==> src/rtl/multi_player_timer_pkg.sv <==
// Shared types and constants for the multi-player game clock.
// Holds the controller state encoding and the min:sec field limits.
package multi_player_timer_pkg;

    localparam int          FW      = 6;
    localparam logic [5:0]  SEC_MAX = 6'd59;
    localparam logic [5:0]  MIN_SAT = 6'd63;

    typedef enum logic [1:0] {
        ST_IDLE  = 2'd0,
        ST_RUN   = 2'd1,
        ST_PAUSE = 2'd2,
        ST_FLAG  = 2'd3
    } state_t;

    function automatic logic [FW-1:0] clamp59(input logic [FW-1:0] v);
        return (v > SEC_MAX) ? SEC_MAX : v;
    endfunction

endpackage

==> src/rtl/mm_ss_unit.sv <==
// One player's min:sec register with decrement, saturating increment and zero detect.
// When decrement and increment are both requested, the decrement is applied first.
module mm_ss_unit
    import multi_player_timer_pkg::*;
(
    input  logic          clk,
    input  logic          reset,
    input  logic          load,
    input  logic [FW-1:0] load_min,
    input  logic          dec,
    input  logic          add,
    input  logic [FW-1:0] add_sec,
    output logic [FW-1:0] min,
    output logic [FW-1:0] sec,
    output logic          is_zero,
    output logic          dec_hits_zero
);

    logic [FW-1:0] dmin, dsec, amin, asec;
    logic [FW:0]   sec_sum, min_sum;

    always_comb begin
        dmin    = min;
        dsec    = sec;
        amin    = min;
        asec    = sec;
        sec_sum = '0;
        min_sum = '0;
        if (dec) begin
            if (sec != '0) begin
                dsec = sec - 6'd1;
            end else if (min != '0) begin
                dmin = min - 6'd1;
                dsec = SEC_MAX;
            end
        end
        amin = dmin;
        asec = dsec;
        if (add) begin
            sec_sum = {1'b0, dsec} + {1'b0, add_sec};
            if (sec_sum >= 7'd60) begin
                asec    = FW'(sec_sum - 7'd60);
                min_sum = {1'b0, dmin} + 7'd1;
            end else begin
                asec    = sec_sum[FW-1:0];
                min_sum = {1'b0, dmin};
            end
            // A carry past the widest minute field pins the clock at its ceiling.
            if (min_sum > {1'b0, MIN_SAT}) begin
                amin = MIN_SAT;
                asec = SEC_MAX;
            end else begin
                amin = min_sum[FW-1:0];
            end
        end
    end

    assign is_zero       = (min == '0) && (sec == '0);
    assign dec_hits_zero = (min == '0) && (sec == 6'd1);

    always_ff @(posedge clk) begin
        if (!reset) begin
            min <= '0;
            sec <= '0;
        end else if (load) begin
            min <= load_min;
            sec <= '0;
        end else if (dec || add) begin
            min <= amin;
            sec <= asec;
        end
    end

endmodule

==> src/rtl/multi_player_timer.sv <==
// Multi-player game clock controller: one min:sec clock per player, one running at a time.
//  state    | meaning
//  ST_IDLE  | clocks loaded or zeroed, waiting for start
//  ST_RUN   | active player's clock counts down once per tick
//  ST_PAUSE | counting frozen, resumable
//  ST_FLAG  | a clock expired; only load leaves
module multi_player_timer
    import multi_player_timer_pkg::*;
#(
    parameter int N_PLAYERS = 2,
    parameter int TICK_DIV  = 100000000,
    parameter int PW        = $clog2(N_PLAYERS)
) (
    input  logic                    clk,
    input  logic                    reset,
    input  logic                    load,
    input  logic [5:0]              init_min,
    input  logic [5:0]              inc_sec,
    input  logic                    mode,
    input  logic                    start,
    input  logic                    pause,
    input  logic                    pass,
    output logic [PW-1:0]           active,
    output logic                    running,
    output logic [N_PLAYERS-1:0]    flag,
    output logic [6*N_PLAYERS-1:0]  min_bus,
    output logic [6*N_PLAYERS-1:0]  sec_bus
);

    localparam int CW = $clog2(TICK_DIV);

    state_t                 state, state_next;
    logic [CW-1:0]          presc, presc_next;
    logic [PW-1:0]          active_next;
    logic [N_PLAYERS-1:0]   flag_next;
    logic                   load_en, tick, any_live, act_hits_zero;
    logic [N_PLAYERS-1:0]   act_onehot, dec_vec, add_vec, zero_vec, hits_vec;
    logic [FW-1:0]          min_w [N_PLAYERS];
    logic [FW-1:0]          sec_w [N_PLAYERS];
    logic [FW-1:0]          load_min, add_sec;

    assign load_min = clamp59(init_min);
    assign add_sec  = clamp59(inc_sec);

    for (genvar p = 0; p < N_PLAYERS; p++) begin : g_player
        mm_ss_unit u_clk (
            .clk           (clk),
            .reset         (reset),
            .load          (load_en),
            .load_min      (load_min),
            .dec           (dec_vec[p]),
            .add           (add_vec[p]),
            .add_sec       (add_sec),
            .min           (min_w[p]),
            .sec           (sec_w[p]),
            .is_zero       (zero_vec[p]),
            .dec_hits_zero (hits_vec[p])
        );
        assign min_bus[6*p +: 6] = min_w[p];
        assign sec_bus[6*p +: 6] = sec_w[p];
        assign act_onehot[p]     = (active == PW'(p));
    end

    assign any_live      = ~&zero_vec;
    assign act_hits_zero = |(hits_vec & act_onehot);
    assign tick          = (presc == CW'(TICK_DIV - 1));

    always_ff @(posedge clk) begin
        if (!reset) state <= ST_IDLE;
        else        state <= state_next;
    end

    always_comb begin
        state_next  = state;
        presc_next  = presc;
        active_next = active;
        flag_next   = flag;
        load_en     = 1'b0;
        dec_vec     = '0;
        add_vec     = '0;
        case (state)
            ST_IDLE: begin
                if (load) begin
                    load_en     = 1'b1;
                    flag_next   = '0;
                    active_next = '0;
                end else if (start && !pause && any_live) begin
                    state_next = ST_RUN;
                    presc_next = '0;
                end
            end
            ST_RUN: begin
                if (!pause) begin
                    if (tick) dec_vec = act_onehot;
                    // An expiring decrement wins over a simultaneous pass.
                    if (tick && act_hits_zero) begin
                        flag_next  = flag | act_onehot;
                        state_next = ST_FLAG;
                        presc_next = '0;
                    end else if (pass) begin
                        if (mode) add_vec = act_onehot;
                        active_next = (active == PW'(N_PLAYERS - 1)) ? '0 : active + PW'(1);
                        presc_next  = '0;
                    end else begin
                        presc_next = tick ? '0 : presc + CW'(1);
                    end
                end else begin
                    state_next = ST_PAUSE;
                end
            end
            ST_PAUSE: begin
                if (load) begin
                    load_en     = 1'b1;
                    flag_next   = '0;
                    active_next = '0;
                    state_next  = ST_IDLE;
                end else if (start && !pause) begin
                    state_next = ST_RUN;
                    presc_next = '0;
                end
            end
            ST_FLAG: begin
                if (load) begin
                    load_en     = 1'b1;
                    flag_next   = '0;
                    active_next = '0;
                    state_next  = ST_IDLE;
                end
            end
            default: state_next = ST_IDLE;
        endcase
    end

    always_ff @(posedge clk) begin
        if (!reset) begin
            presc   <= '0;
            active  <= '0;
            flag    <= '0;
            running <= 1'b0;
        end else begin
            presc   <= presc_next;
            active  <= active_next;
            flag    <= flag_next;
            running <= (state_next == ST_RUN);
        end
    end

endmodule

==> config.mk <==
export PLATFORM = asap7
export DESIGN_NAME = multi_player_timer
export DESIGN_NICKNAME = d
export VERILOG_FILES = /design/src/rtl/multi_player_timer_pkg.sv /design/src/rtl/mm_ss_unit.sv /design/src/rtl/multi_player_timer.sv
export SDC_FILE = /design/constraint.sdc
export NUM_CORES = 1
export LEC_CHECK = 0
export BUFFER_PORTS_ARGS = -buffer_cell BUFx2_ASAP7_75t_R
export CELL_PAD_IN_SITES_DETAIL_PLACEMENT = 1
export CELL_PAD_IN_SITES_GLOBAL_PLACEMENT = 2
export CORE_ASPECT_RATIO = 2
export CORE_MARGIN = 1
export CORE_UTILIZATION = 39
export CORNER = TC
export CTS_CLUSTER_DIAMETER = 20
export DETAILED_ROUTE_END_ITERATION = 8
export PLACE_DENSITY_LB_ADDON = 0.08
export SLEW_MARGIN = 25
export SYNTH_ARGS = -nofsm -noshare
export SYNTH_HDL_FRONTEND = slang
export SYNTH_SLANG_ARGS = --single-unit
==> constraint.sdc <==
# times in ps, capacitances in fF
create_clock -name clk -period 860 [get_ports clk]
set_input_delay 86 -clock clk [delete_from_list [all_inputs] [get_ports clk]]
set_output_delay 86 -clock clk [all_outputs]
set_load 1 [all_outputs]
# ---- Yosys cells after proc, flatten, opt, wreduce, memory -nomap -nowiden
# Index checks and enable logic that the tools add are counted.
dict set report totals {
  reg_bits 57
  inputBits 19
}
dict set report op_classes {
  reduce_logical 30
  mux 69
  order_cmp 6
  bitwise 4
  n_eq_ne 16
  n_addsub 12
}
# op n
set ops {}
lappend ops {{$mux 27} 8}
lappend ops {{$mux 6} 28}
lappend ops {{$pmux 27 s3} 1}
lappend ops {{$mux 2} 18}
lappend ops {{$mux 7} 4}
lappend ops {{$add 27x1->27 const B} 1}
lappend ops {{$eq 27x27->1 const B} 1}
lappend ops {{$logic_not 6->1} 4}
lappend ops {{$reduce_bool 6->1} 4}
lappend ops {{$sub 6x1->6 const B} 4}
lappend ops {{$ne 2x2->1 const B} 8}
lappend ops {{$add 6x1->7 const B} 2}
lappend ops {{$add 6x6->7} 2}
lappend ops {{$ge 7x6->1 const B} 2}
lappend ops {{$gt 7x6->1 const B} 2}
lappend ops {{$eq 6x1->1 const B} 2}
lappend ops {{$gt 6x6->1 const B} 2}
lappend ops {{$sub 6x6->6 const B} 2}
lappend ops {{$pmux 2 s4} 1}
lappend ops {{$logic_and 1x1->1} 7}
lappend ops {{$mux 1} 7}
lappend ops {{$reduce_and 6->1} 1}
lappend ops {{$eq 2x1->1 const B} 2}
lappend ops {{$eq 2x2->1 const B} 2}
lappend ops {{17 further kinds} 22}

# ---- Logic depth before layout (Yosys ltp)
# Gate-level depths: netlist of the first run.
dict set report depth {
  depth_word 14
  mapped_depth 19
  depth_no_buf 17
}

# ---- Modules after synthesis
# A second synthesis of the first run with hierarchy kept.
dict set report unflattened {
  cells_unflattened 757
  hier_area_um2 87.393
}
# module cells_per_inst seq_area_each_um2 instances area_per_inst_um2
set modules_own_cells {}
lappend modules_own_cells {mm_ss_unit 262 3.499 2 29.204}
lappend modules_own_cells {multi_player_timer 233 9.623 1 28.985}

# ---- Least setup slack after synthesis of the first run
# Ideal clock, no wire load.
dict set report synth_path {
  kind {reg2reg}
  from {register presc[1]}
  to {register g_player[1].u_clk.min[1]}
  setup_slack_ps 216.2
  n_path_buf 1
  period_less_slack_ps 643.8
  path_stages_with_launch 19
  t_arrival_ps 637.0
  setup_time_ps 6.8
  path_cell_list {DFFHQNx1 > OR4x1 > OR5x1 > OR4x1 > AND2x2 > OAI21x1 > INVx1 > FAx1 > AND2x2 > AOI22x1 > AO31x2 > XNOR2x1 > XNOR2x1 > AND4x2 > OA21x2 > BUFx6f > AO21x1 > OR4x1 > OA211x2}
}
dict set report synth_between {
  elab_chain_len 14
  word_cells_on_any_way 22
  cone_classes {2 x add/sub; 2 x order compare; 1 x eq/ne; 14 x mux; 3 x reduce/logical}
}
# element line_no
set synth_rtl {}
lappend synth_rtl {{from (decl)} multi_player_timer.sv:33} ;# logic [CW-1:0] presc, presc_next;
lappend synth_rtl {{from (signal assigned)} multi_player_timer.sv:141} ;# presc <= presc_next;
lappend synth_rtl {{$eq 27x27->1 *} multi_player_timer.sv:66} ;# assign tick = (presc == CW'(TICK_DIV - 1));
lappend synth_rtl {{$mux 2} multi_player_timer.sv:94} ;# if (tick) dec_vec = act_onehot;
lappend synth_rtl {{$mux 2} multi_player_timer.sv:93} ;# if (!pause) begin
lappend synth_rtl {{$mux 2} multi_player_timer.sv:81} ;# case (state)
lappend synth_rtl {{$mux 6} mm_ss_unit.sv:29} ;# if (dec) begin
lappend synth_rtl {{$add 6x6->7} mm_ss_unit.sv:40} ;# sec_sum = {1'b0, dsec} + {1'b0, add_sec};
lappend synth_rtl {{$ge 7x6->1} mm_ss_unit.sv:41} ;# if (sec_sum >= 7'd60) begin
lappend synth_rtl {{$mux 7} mm_ss_unit.sv:41}
lappend synth_rtl {{$mux 7} mm_ss_unit.sv:39} ;# if (add) begin
lappend synth_rtl {{$gt 7x6->1} mm_ss_unit.sv:49} ;# if (min_sum > {1'b0, MIN_SAT}) begin
lappend synth_rtl {{$mux 6} mm_ss_unit.sv:49}
lappend synth_rtl {{$mux 6} mm_ss_unit.sv:39}
lappend synth_rtl {{$mux 6} mm_ss_unit.sv:68} ;# end else if (dec || add) begin
lappend synth_rtl {{$mux 6} mm_ss_unit.sv:65} ;# end else if (load) begin
lappend synth_rtl {{to (signal assigned)} mm_ss_unit.sv:66} ;# min <= load_min;
lappend synth_rtl {{to (signal assigned)} mm_ss_unit.sv:69} ;# min <= amin;
lappend synth_rtl {{to (decl)} mm_ss_unit.sv:13} ;# output logic [FW-1:0] min,
# Mark *: on every way between the ends. The rest lies on a longest branch, timed or not. The select of a mux whose other input is x is not followed.
# A chain may end at the register's enable or synchronous reset.

# ---- Worst setup path in the final report of the first run
dict set report layout_path {
  from {register presc[1]}
  to {register g_player[0].u_clk.min[1]}
}
dict set report layout_between {
  elab_chain_len 14
  word_cells_on_any_way 22
  cone_classes {2 x add/sub; 2 x order compare; 1 x eq/ne; 14 x mux; 3 x reduce/logical}
}
# element line_no
set layout_rtl {}
lappend layout_rtl {{$eq 27x27->1 *} multi_player_timer.sv:66}
lappend layout_rtl {{$mux 2} multi_player_timer.sv:94}
lappend layout_rtl {{$mux 2} multi_player_timer.sv:93}
lappend layout_rtl {{$mux 2} multi_player_timer.sv:81}
lappend layout_rtl {{$mux 6} mm_ss_unit.sv:29}
lappend layout_rtl {{$add 6x6->7} mm_ss_unit.sv:40}
lappend layout_rtl {{$ge 7x6->1} mm_ss_unit.sv:41}
lappend layout_rtl {{$mux 7} mm_ss_unit.sv:41}
lappend layout_rtl {{$mux 7} mm_ss_unit.sv:39}
lappend layout_rtl {{$gt 7x6->1} mm_ss_unit.sv:49}
lappend layout_rtl {{$mux 6} mm_ss_unit.sv:49}
lappend layout_rtl {{$mux 6} mm_ss_unit.sv:39}
lappend layout_rtl {{$mux 6} mm_ss_unit.sv:68}
lappend layout_rtl {{$mux 6} mm_ss_unit.sv:65}
lappend layout_rtl {{to (signal assigned)} mm_ss_unit.sv:66}
lappend layout_rtl {{to (signal assigned)} mm_ss_unit.sv:69}
lappend layout_rtl {{to (decl)} mm_ss_unit.sv:13}
# Marked as above.

==> run summary, run 1 <==
H-tree levels: 3
Starting Density: 39.3%
Filler cell count: 1,269
Slew Limit Fails: 0
Mapped Area: 72.5 µm²
Yosys reg bits: 57
Grt M2 use: 17.0%
Asr flop ratio synth: 0%
Pint: 130 µW
WP data required: 912 ps
Dpl hpwl: 1.67 mm
Pwr Density: 2370 mW/mm²
TNS Setup: 0 ps
Root Buffer Master: BUFx4
Leak: 0.0735 µW
Clk buf depth: 2
Fin crit period: 697 ps
Core area: 184 µm²
Worst clock skew: 3.95 ps
Clock Sinks: 57
Die area: 248 µm²
Area Growth Syn to Fin: 10.2%
Row cnt: 71
Synth top area share: 22.9%
Max-Cap Viols: 0
Sequential area share after synthesis: 22.9%
First-pass GRT wire length: 3.07 mm
Post-CTS Setup Inserts: 0
Largest net degree at the start of global routing: 28
Fin crit share: 81.0%
Sw power: 58.9 µW
M3 Resource Use GR: 25.7%
CTS tree: done
Worst-Margin Slew: 155 ps
Post-synth top area cell: DFFHQNx1
Total global-route track usage: 9.92%
Io pins: 47
Arr. time, crit path: 749 ps
Worst IR drop on VDD: 0.772 mV
DRT Pass-1 Iters: 3
Status: finished clean
Worst rel slew slack: 51.7%
DR vias/cell: 7.15
Post-Route WL: 2.02 mm
Antenna-violating nets left: 0
Most frequent cells after synthesis: INVx1 (69), DFFHQNx1 (57), AND3x1 (53)
Share of post-route cells with drive strength above 1: 32.6%
IO buf count: 46
Unrepaired setup endpoints after global routing: no
Final GP Congestion: 0.566
Clk slew on worst S/H paths: 22 ps
Antenna cells: 0
Avg Cell Area, Syn: 0.114 µm²
Total power draw: 189 µW
Inserted Clock Buffers: 9
Distinct cell type count after synthesis: 40
Combinational power share: 21.5%
Drc violations: 0
CP startpoint kind: flip-flop
Worst-path maximum fanout: 11
Clock latency on the worst-skew pair: 63 ps
Vias in the first global route: 5,850
Max Clk Rate: 1430 MHz
Via count: 5,853
Post-Syn Nets: 658
Mean routed wirelength per cell: 2.46 µm
Hold Fails Final Rpt: 0
M4 GRT Util: 1.49%
Post-CTS Resized: 0
Cells after Synth: 637
First-iteration detailed-routing DRC count: 91
Top_reg_cell synth: DFFHQNx1
Synth area leaders: DFFHQNx1 (23%), AND3x1 (6.4%), AND2x2 (5.7%)
Flop pwr share: 44.6%
Most frequent cell after synthesis: INVx1
Clock power frac: 33.9%
Final setup fails: 0
Final net count: 693
WS Path Type: flip-flop to flip-flop
Hold buffer count at CTS: 0
Synthesis Warnings: 1
Die span in y: 21.3 µm
Endpoint class of the critical path: flip-flop
Sw Share: 31.1%
Gr ovfl total: 0
Min-Delay Path Class: flip-flop to flip-flop
Die X: 11.6 µm
Grt peak-use layer: M3
==> layout make-up <==
cell class	instances	area (µm²)	share of cell area, %
inverter	69	3.02	3.78
sequential	57	16.6	20.8
clock buffer	13	1.47	1.84
multi-input combinational	489	51.0	63.9
timing repair buffer	46	3.35	4.20
tap	142	4.14	5.18
clock inverter	3	0.248	0.310
==> flip-flops by register name (all words and copies together) (netlist names) <==
register and flops:
presc 27, g_player.u_clk.min 12, g_player.u_clk.sec 12, flag 2
state 2, active 1, running 1
==> power by group through the flow <==
stage	combinational [µW]	sequential (µW)	clock, µW
after floorplan	34.0	86.4	0
final	40.7	84.5	64.2
after CTS	40.9	84.5	64.6
after detailed placement	40.7	87.7	0
after global placement	40.5	87.7	0
after global routing	42.7	84.6	67.1
==> final timing paths <==
kind	slack, ps	depth (start not counted)	start	to
worst max-delay path	163	16	presc[1]	g_player[0].u_clk.min[1]
worst min register to register	70	2	flag[0]	flag[0]
worst min-delay path	70	2	flag[0]	flag[0]
worst max register to register	163	16	presc[1]	g_player[0].u_clk.min[1]
==> critical path, stage by stage (launching register included) <==
cell and delay (ps):
DFFHQNx1 72, OR4x1 61, OR5x1 57, OR5x1 72, OR3x1 51, AND2x2 29, FAx1 23, INVx1 18
MAJx2 30, MAJx2 32, XNOR2x1 18, AND4x1 44, AO31x2 42, AND2x2 36, AO21x1 34, OA211x2 34
OA211x2 26
==> layer usage <==
layer / vias to the layer above / wire length (µm)
M7: - / 0
M6: 0 / 0
M5: 0 / 43
M4: 36 / 87
M3: 208 / 1230
M2: 3292 / 649
M1: 2317 / -
==> kinds of logic (layout without fill, tap and decap cells) <==
| logic type | after synthesis | after routing | share of synthesized area, % |
|---|---|---|---|
| compound gates | 150 | 150 | 23.3 |
| xor+xnor | 31 | 31 | 6.96 |
| fa+ha+maj | 9 | 9 | 1.83 |
| buf+inv | 91 | 131 | 6.68 |
| flops | 57 | 57 | 22.9 |
| simple gates | 299 | 299 | 38.3 |
==> placed cells by master (no fill, tap or decap), drive strengths merged, types with 9 or more instances in the layout <==
cell type / n
NOR2: 31
NAND2: 47
OR5: 12
OA21: 37
OA211: 13
AND2: 47
OR3: 42
INV: 72
OR2: 19
AOI21: 16
AO21: 40
DFFHQN: 57
OR4: 12
AND4: 23
XNOR2: 21
XOR2: 10
AND3: 53
BUF: 59
AO32: 9
OAI21: 18
==> per-stage QoR <==
step | setup slack, ps | util, % | hold WS (ps) | instances | area, µm²
after floorplan | 216 | - | 64.8 | 637 | 72.5
after global placement | 176 | 42.4 | 69.2 | 803 | 78.1
after detailed placement | 166 | 42.4 | 69.4 | 803 | 78.1
after CTS | 164 | 43.3 | 70.0 | 819 | 79.9
after global routing | 143 | 43.3 | 72.0 | 819 | 79.9
final | 163 | 43.3 | 69.8 | 819 | 79.9
Power figures use the tool's default switching activity.
==> run 2: changes to the inputs <==
==> constraint.sdc (replaced) <==
# times in ps, capacitances in fF
create_clock -name clk -period 700 [get_ports clk]
set_input_delay 70 -clock clk [delete_from_list [all_inputs] [get_ports clk]]
set_output_delay 70 -clock clk [all_outputs]
set_load 1 [all_outputs]
==> run 2 against run 1 <==
Against the previous run: setup slack lost 130 ps; critical path type unchanged; clock skew rose by 0.32 ps; sequential power is 22% higher; total power is 22% higher; highest routed layer unchanged; core utilization rose by 0.49 points; non-clock buffer count is 11 higher; maximum frequency grew 4.6%; critical endpoint is now g_player[1].u_clk.min[1]; clock power up 20%; count of clock-buffer cells in the layout up 1; critical path depth increased by 1.
==> run summary, run 2 (synthesis gave the netlist of run 1 again) <==
Starting Density: 39.3% (unchanged)
Root Buffer Master: BUFx4
Hold path start: reset
Max reg flops: 27 (unchanged)
Drc violations: 0 (unchanged)
Slew Limit Fails: 0 (unchanged)
Largest net degree at the start of global routing: 28 (unchanged)
Row cnt: 71 (unchanged)
Area Growth Syn to Fin: 11.4%
Final net count: 704 (+1.6%)
Final setup fails: 0 (unchanged)
Clock Sinks: 57 (unchanged)
TNS Setup: 0 ps (unchanged)
WP data required: 757 ps (-154 ps)
Sw power: 69.5 µW (+18%)
Core area: 184 µm² (unchanged)
DR vias/cell: 7.11 (-0.50%)
Clock latency on the worst-skew pair: 63 ps (about the same)
Status: finished clean
Most frequent cells in the layout: INVx1 (69), DFFHQNx1 (57), AND3x1 (53)
Clock power frac: 33.1% (-0.8 points)
Die span in y: 21.3 µm (unchanged)
Die X: 11.6 µm (unchanged)
DRT Pass-1 Iters: 4 (+1)
WL M2: 647 µm (-0.31%)
Worst Path Buf+Inv: 1 (unchanged)
Max-Cap Viols: 0 (unchanged)
Clk slew on worst S/H paths: 21 ps (about the same)
Most common cell after layout, fill and taps aside: INVx1
Hold buffer count at CTS: 0 (unchanged)
Post-CTS Setup Inserts: 0 (unchanged)
Util after Layout: 43.8% (+0.49 points)
Via count: 5,895 (+0.72%)
Max Clk Rate: 1500 MHz (+4.6%)
Combinational power share: 22.4% (+0.9 points)
Vias in the first global route: 5,821 (-0.50%)
Arr. time, crit path: 724 ps (-25 ps)
Pre-CTS setup slack: 37.8 ps (-128 ps)
Total power draw: 232 µW (+22%)
Worst rel slew slack: 50.6% (-1.1 points)
R2r startpoint: presc[1]
Fin worst setup slack: 33.5 ps (-130 ps)
Share of post-route cells with drive strength above 1: 33.6% (+0.98 points)
H-tree levels: 3 (unchanged)
Clk buf depth: 2 (unchanged)
Filler cell count: 1,294 (+2.0%)
Total global-route track usage: 9.87% (-0.050 points)
Worst-Margin Slew: 158 ps (+3.56 ps)
Pwr Density: 2870 mW/mm² (+21%)
First-pass GRT wire length: 3.04 mm (-0.81%)
Mean routed wirelength per cell: 2.42 µm (-1.5%)
Top reg by flops: presc
Die area: 248 µm² (unchanged)
Crit-path slowest cell: DFFHQNx1
Worst IR drop on VDD: 0.769 mV (-0.34%)
Pint: 162 µW (+24%)
Antenna-violating nets left: 0 (unchanged)
First-iteration detailed-routing DRC count: 81 (-11%)
Worst-path maximum fanout: 9 (-2)
Number of placed instances, taps included: 814 (+1.4%)
Critical Path Max Stage Delay: 72 ps (about the same)
Hold Fails Final Rpt: 0 (unchanged)
IO buf count: 46 (unchanged)
Fin crit period: 667 ps (-30.5 ps)
WS Path Type: flip-flop to flip-flop
Worst clock skew: 4.27 ps (+0.323 ps)
Min-Delay Path Class: input port to flip-flop
Leak: 0.0754 µW (+2.7%)
Finished Layout Cells: 829 (+1.2%)
Sw Share: 30.0% (-1.1 points)
Gr ovfl total: 0 (unchanged)
Top flop regs: presc: 27 flops, g_player.u_clk.min: 12 flops, g_player.u_clk.sec: 12 flops
CTS tree: done
Io pins: 47 (unchanged)
M4 routed WL: 83 µm (-4.6%)
Inserted Clock Buffers: 9 (unchanged)
Unrepaired setup endpoints after global routing: no
Dpl hpwl: 1.68 mm (+0.65%)
CP top delay family: simple AND/OR/NAND/NOR gates
Most frequent CP cell: OR4x1
Flop pwr share: 44.5% (about the same)
Post-Route WL: 2.01 mm (-0.30%)
Fin crit share: 95.2% (+14 points)
Critical path, cell by cell: OR4x1 -> OR5x1 -> OR4x1 -> AND2x2 -> OAI21x1 -> INVx1 -> FAx1 -> AND2x2 -> AOI22x1 -> AO31x2 -> XNOR2x1 -> XNOR2x1 -> AND4x2 -> OA21x2 -> AO21x1 -> OR4x1 -> OA211x2
CP startpoint kind: flip-flop
Antenna cells: 0 (unchanged)
Crit path from: presc[1]
Endpoint class of the critical path: flip-flop
Post-CTS Resized: 0 (unchanged)
DR WL M3: 1.24 mm (+0.81%)
Final GP Congestion: 0.566 (-0.14%)
## run 2: changes by cell type in the layout (fill, tap and decap cells not counted), sizes merged
cell / previous run / this run
BUF: 59 / 71
INV: 72 / 70
## run 2: final timing paths
check | endpoint | slack (ps) | cells past startpoint
setup reg to reg | g_player[1].u_clk.min[1] | 33 | 17
hold / removal | g_player[0].u_clk.min[5] | 58 | 2
setup / recovery | g_player[1].u_clk.min[1] | 33 | 17
hold reg to reg | flag[0] | 70 | 2
## run 2: layer usage
layer	share of wire, %	GRT usage (%)	vias to the layer above
M2	32	17.0	3332
M5	1.6	2.29	0
M6	0	0	0
M3	62	25.7	192
M1	-	-	2339
M7	0	0	-
M4	4.1	1.51	32
## run 2: power by group through the flow
stage / sequential, µW / combinational (µW) / clock (µW)
after global routing: 103 / 54.4 / 81.0
after detailed placement: 107 / 52.0 / 0
final: 103 / 51.9 / 76.8
after floorplan: 106 / 41.8 / 0
after global placement: 107 / 51.7 / 0
after CTS: 103 / 52.1 / 77.7
## run 2: cell type report
| class | instances | area (µm²) | area share, % |
|---|---|---|---|
| clock inverters | 1 | 0.0729 | 0.0903 |
| flip-flops and latches | 57 | 16.6 | 20.6 |
| well taps | 142 | 4.14 | 5.13 |
| repair buffers | 57 | 4.32 | 5.34 |
| clock buffers | 14 | 1.59 | 1.97 |
| multi-input cells | 489 | 51.0 | 63.2 |
| inverters | 69 | 3.02 | 3.74 |
## run 2: worst reg2reg max path, stage by stage, from the launching register on
cell and delay [ps]:
DFFHQNx1 72, OR4x1 61, OR5x1 72, OR4x1 49
AND2x2 26, OAI21x1 22, INVx1 17, FAx1 39
AND2x2 30, AOI22x1 13, AO31x2 26, XNOR2x1 27
XNOR2x1 28, AND4x2 28, OA21x2 39, AO21x1 36
OR4x1 37, OA211x2 37
## run 2: per-stage QoR
step | hold WS, ps | area (µm²)
finish | 57.7 | 80.8
global route | 54.6 | 80.8
CTS | 56.2 | 80.8
detailed placement | 69.7 | 79.1
global placement | 68.4 | 79.1
floorplan | 64.8 | 72.5
==> run 3: changes to the inputs <==
--- a/config.mk
+++ b/config.mk
@@ -5,12 +5,13 @@
 export SDC_FILE = /design/constraint.sdc
 export NUM_CORES = 1
 export LEC_CHECK = 0
+export ABC_AREA = 1
 export BUFFER_PORTS_ARGS = -buffer_cell BUFx2_ASAP7_75t_R
 export CELL_PAD_IN_SITES_DETAIL_PLACEMENT = 1
 export CELL_PAD_IN_SITES_GLOBAL_PLACEMENT = 2
 export CORE_ASPECT_RATIO = 2
 export CORE_MARGIN = 1
-export CORE_UTILIZATION = 39
+export CORE_UTILIZATION = 35
 export CORNER = TC
 export CTS_CLUSTER_DIAMETER = 20
 export DETAILED_ROUTE_END_ITERATION = 8
==> constraint.sdc (replaced) <==
# times in ps, capacitances in fF
create_clock -name clk -period 544 [get_ports clk]
set_input_delay 54.4 -clock clk [delete_from_list [all_inputs] [get_ports clk]]
set_output_delay 54.4 -clock clk [all_outputs]
set_load 1 [all_outputs]
==> run 3 against run 2 <==
Against the previous run: critical path depth stayed put; non-clock buffer count is 73 higher; sequential share of layout area is 4.3 points lower; area after synthesis is 16% higher; worst hold slack worse by 34 ps; die area is 25% higher; critical path type unchanged; largest power group is now clock.
==> run summary, run 3 <==
Status: finished clean
Min-Delay Path Class: input port to flip-flop
Post-Syn Nets: 789 (+20%)
TNS Setup: 0 ps (unchanged)
Mapped Area: 84.1 µm² (+16%)
R2r startpoint: presc[8]
Sw Share: 29.5% (-0.52 points)
Gr ovfl total: 0 (unchanged)
Total power draw: 377 µW (+62%)
IO buf count: 46 (unchanged)
Row cnt: 80 (+13%)
Reg2reg setup slack: 18 ps (-15 ps)
Flop pwr share: 35.4% (-9.1 points)
Final net count: 919 (+31%)
Sequential area share after synthesis: 19.8% (-3.2 points)
DR vias/cell: 6.17 (-13%)
Top_reg_cell synth: DFFHQNx1
Antenna cells: 0 (unchanged)
Max-Cap Viols: 0 (unchanged)
Number of placed instances, taps included: 1,021 (+25%)
Largest net degree at the start of global routing: 18 (-36%)
Synth area leaders: DFFHQNx1 (20%), NAND2x1 (8.9%), NOR2x1 (8.7%)
Slew Limit Fails: 0 (unchanged)
Arr. time, crit path: 567 ps (-157 ps)
Asr flop ratio synth: 0% (unchanged)
Final hold slack: 23.9 ps (-33.8 ps)
Finished Layout Cells: 1,063 (+28%)
Dpl hpwl: 2.09 mm (+25%)
Die area: 310 µm² (+25%)
R2R depth: 17 (unchanged)
Synthesis Warnings: 1 (unchanged)
Most common cell after layout, fill and taps aside: INVx1
Max reg flops: 27 (unchanged)
Sw power: 111 µW (+60%)
Yosys reg bits: 57 (unchanged)
Antenna-violating nets left: 0 (unchanged)
Die span in y: 23.9 µm (+12%)
Avg Cell Area, Syn: 0.109 µm² (-3.8%)
Most frequent cells after synthesis: INVx1 (127), NAND2x1 (86), NOR2x1 (84)
Max Clk Rate: 1900 MHz (+27%)
Mean routed wirelength per cell: 2.24 µm (-7.5%)
Clk slew on worst S/H paths: 15 ps (-7 ps)
Post-synth top area cell: DFFHQNx1
Endpoint class of the critical path: flip-flop
Hold buffer count at CTS: 0 (unchanged)
Combinational power share: 23.6% (+1.2 points)
Filler cell count: 1,670 (+29%)
Worst clock skew: 3.66 ps (-0.604 ps)
Crit path to: g_player[1].u_clk.sec[2]
Hold Fails Final Rpt: 0 (unchanged)
Fin worst setup slack: 18.4 ps (-15.0 ps)
Vias in the first global route: 6,711 (+15%)
Distinct cell type count after synthesis: 39 (-2.5%)
Inserted Clock Buffers: 9 (unchanged)
Fin crit share: 96.6% (+1.4 points)
Final GP Congestion: 0.568 (+0.41%)
Top reg by flops: presc
First-iteration detailed-routing DRC count: 55 (-32%)
Clock latency on the worst-skew pair: 55 ps (-8 ps)
WS Path Type: flip-flop to flip-flop
Die X: 13.0 µm (+11%)
RR Endpoint: g_player[1].u_clk.sec[2]
Drc violations: 0 (unchanged)
H-tree levels: 3 (unchanged)
DRT Pass-1 Iters: 4 (unchanged)
First-pass GRT wire length: 3.52 mm (+16%)
Total global-route track usage: 9.45% (-0.42 points)
Cells after Synth: 768 (+21%)
Core area: 236 µm² (+28%)
Io pins: 47 (unchanged)
CP startpoint kind: flip-flop
Leak: 0.0990 µW (+31%)
Crit path from: presc[8]
Pwr Density: 3690 mW/mm² (+29%)
Worst-path maximum fanout: 7 (-2)
Clock power frac: 41.0% (+7.9 points)
Area Growth Syn to Fin: 21.3%
Clock Sinks: 57 (unchanged)
Root Buffer Master: BUFx8
Post-Route WL: 2.38 mm (+19%)
Share of post-route cells with drive strength above 1: 31.6% (-2.1 points)
WP data required: 586 ps (-172 ps)
CTS tree: done
Most frequent cell after synthesis: INVx1
Worst IR drop on VDD: 1.67 mV (+120%)
Most frequent cells in the layout: INVx1 (125), NAND2x1 (84), NOR2x1 (84)
Final setup fails: 0 (unchanged)
Starting Density: 35.7% (-3.7 points)
Via count: 6,564 (+11%)
Top flop regs: presc: 27 flops, g_player.u_clk.min: 12 flops, g_player.u_clk.sec: 12 flops
Pre-CTS setup slack: -1.48 ps (-39.2 ps)
Pint: 266 µW (+64%)
Synth top area share: 19.8% (-3.2 points)
Fin crit period: 526 ps (-141 ps)
Worst-Margin Slew: 116 ps (-42.3 ps)
Clk buf depth: 2 (unchanged)
Worst rel slew slack: 63.8% (+13 points)
## run 3: power by group through the flow
| stage | clock network (µW) | registers [µW] | logic [µW] |
|---|---|---|---|
| 2_1_floorplan | 0 | 137 | 64.8 |
| 3_3_place_gp | 0 | 137 | 87.8 |
| 3_5_place_dp | 0 | 137 | 88.3 |
| 4_1_cts | 156 | 133 | 88.7 |
| 5_1_grt | 160 | 133 | 93.5 |
| 6_report | 154 | 133 | 89.1 |
## run 3: what timing repair did
action	in CTS	in global routing
pin swaps	0	29
setup endpoints to repair	2	21
setup buffers	2	24
resized for setup	0	11
## run 3: per-layer routing
metal	share of wire (%)	routed length, µm	track usage, %
M3	66	1580	26.7
M2	27	654	13.5
M7	0	0	0
M5	2.8	67	2.46
M4	3.4	82	1.46
M6	0	0	0
## run 3: worst max-delay path, cell delays in order (launching register included)
cell,delay [ps]
DFFHQNx1,71
NAND2x1,22
NOR2x1,20
NAND2x1,20
NOR2x2,22
NAND3x2,29
BUFx6f,28
OR3x1,36
AOI21x1,29
BUFx6f,25
AOI21x1,14
OAI21x1,14
XOR2x2,41
OAI21x1,31
BUFx3,35
XOR2x2,33
AO21x1,18
AND2x2,19
## run 3: worst min-delay path by stage
stage               startpoint       end  slack (ps)  cells after the start
CTS                      reset    active          21                      2
global route             reset    active          20                      2
global placement      presc[2]  presc[2]          61                      1
detailed placement    presc[2]  presc[2]          61                      1
finish                   reset    active          24                      2
floorplan             presc[2]  presc[2]          57                      1
## run 3: layout make-up
type / count / area [µm²] / share of cell area, %
Tap cell: 160 / 4.67 / 4.57
Clock inverter: 2 / 0.146 / 0.143
Inverter: 144 / 6.63 / 6.50
Multi-Input combinational cell: 556 / 60.2 / 59.0
Clock buffer: 14 / 2.70 / 2.64
Timing Repair Buffer: 130 / 11.0 / 10.8
Sequential cell: 57 / 16.6 / 16.3
## run 3: stage by stage
| step | utilization, % | area (µm²) |
|---|---|---|
| finish | 43.3 | 102 |
| global placement | 40.8 | 96.2 |
| detailed placement | 40.8 | 96.2 |
| floorplan | - | 84.1 |
| CTS | 42.1 | 99.2 |
| global route | 43.3 | 102 |
## run 3: logic make-up (layout without fill, tap and decap cells)
family / after synthesis / after routing / share of synthesized area, %
and+or+nand+nor: 353 / 353 / 43.3
AOI/OAI and AO/OA: 179 / 179 / 23.2
buffers and inverters: 155 / 290 / 9.04
xor gates and xnor gates: 22 / 22 / 4.27
DFF: 57 / 57 / 19.8
adders and majority gates: 2 / 2 / 0.486
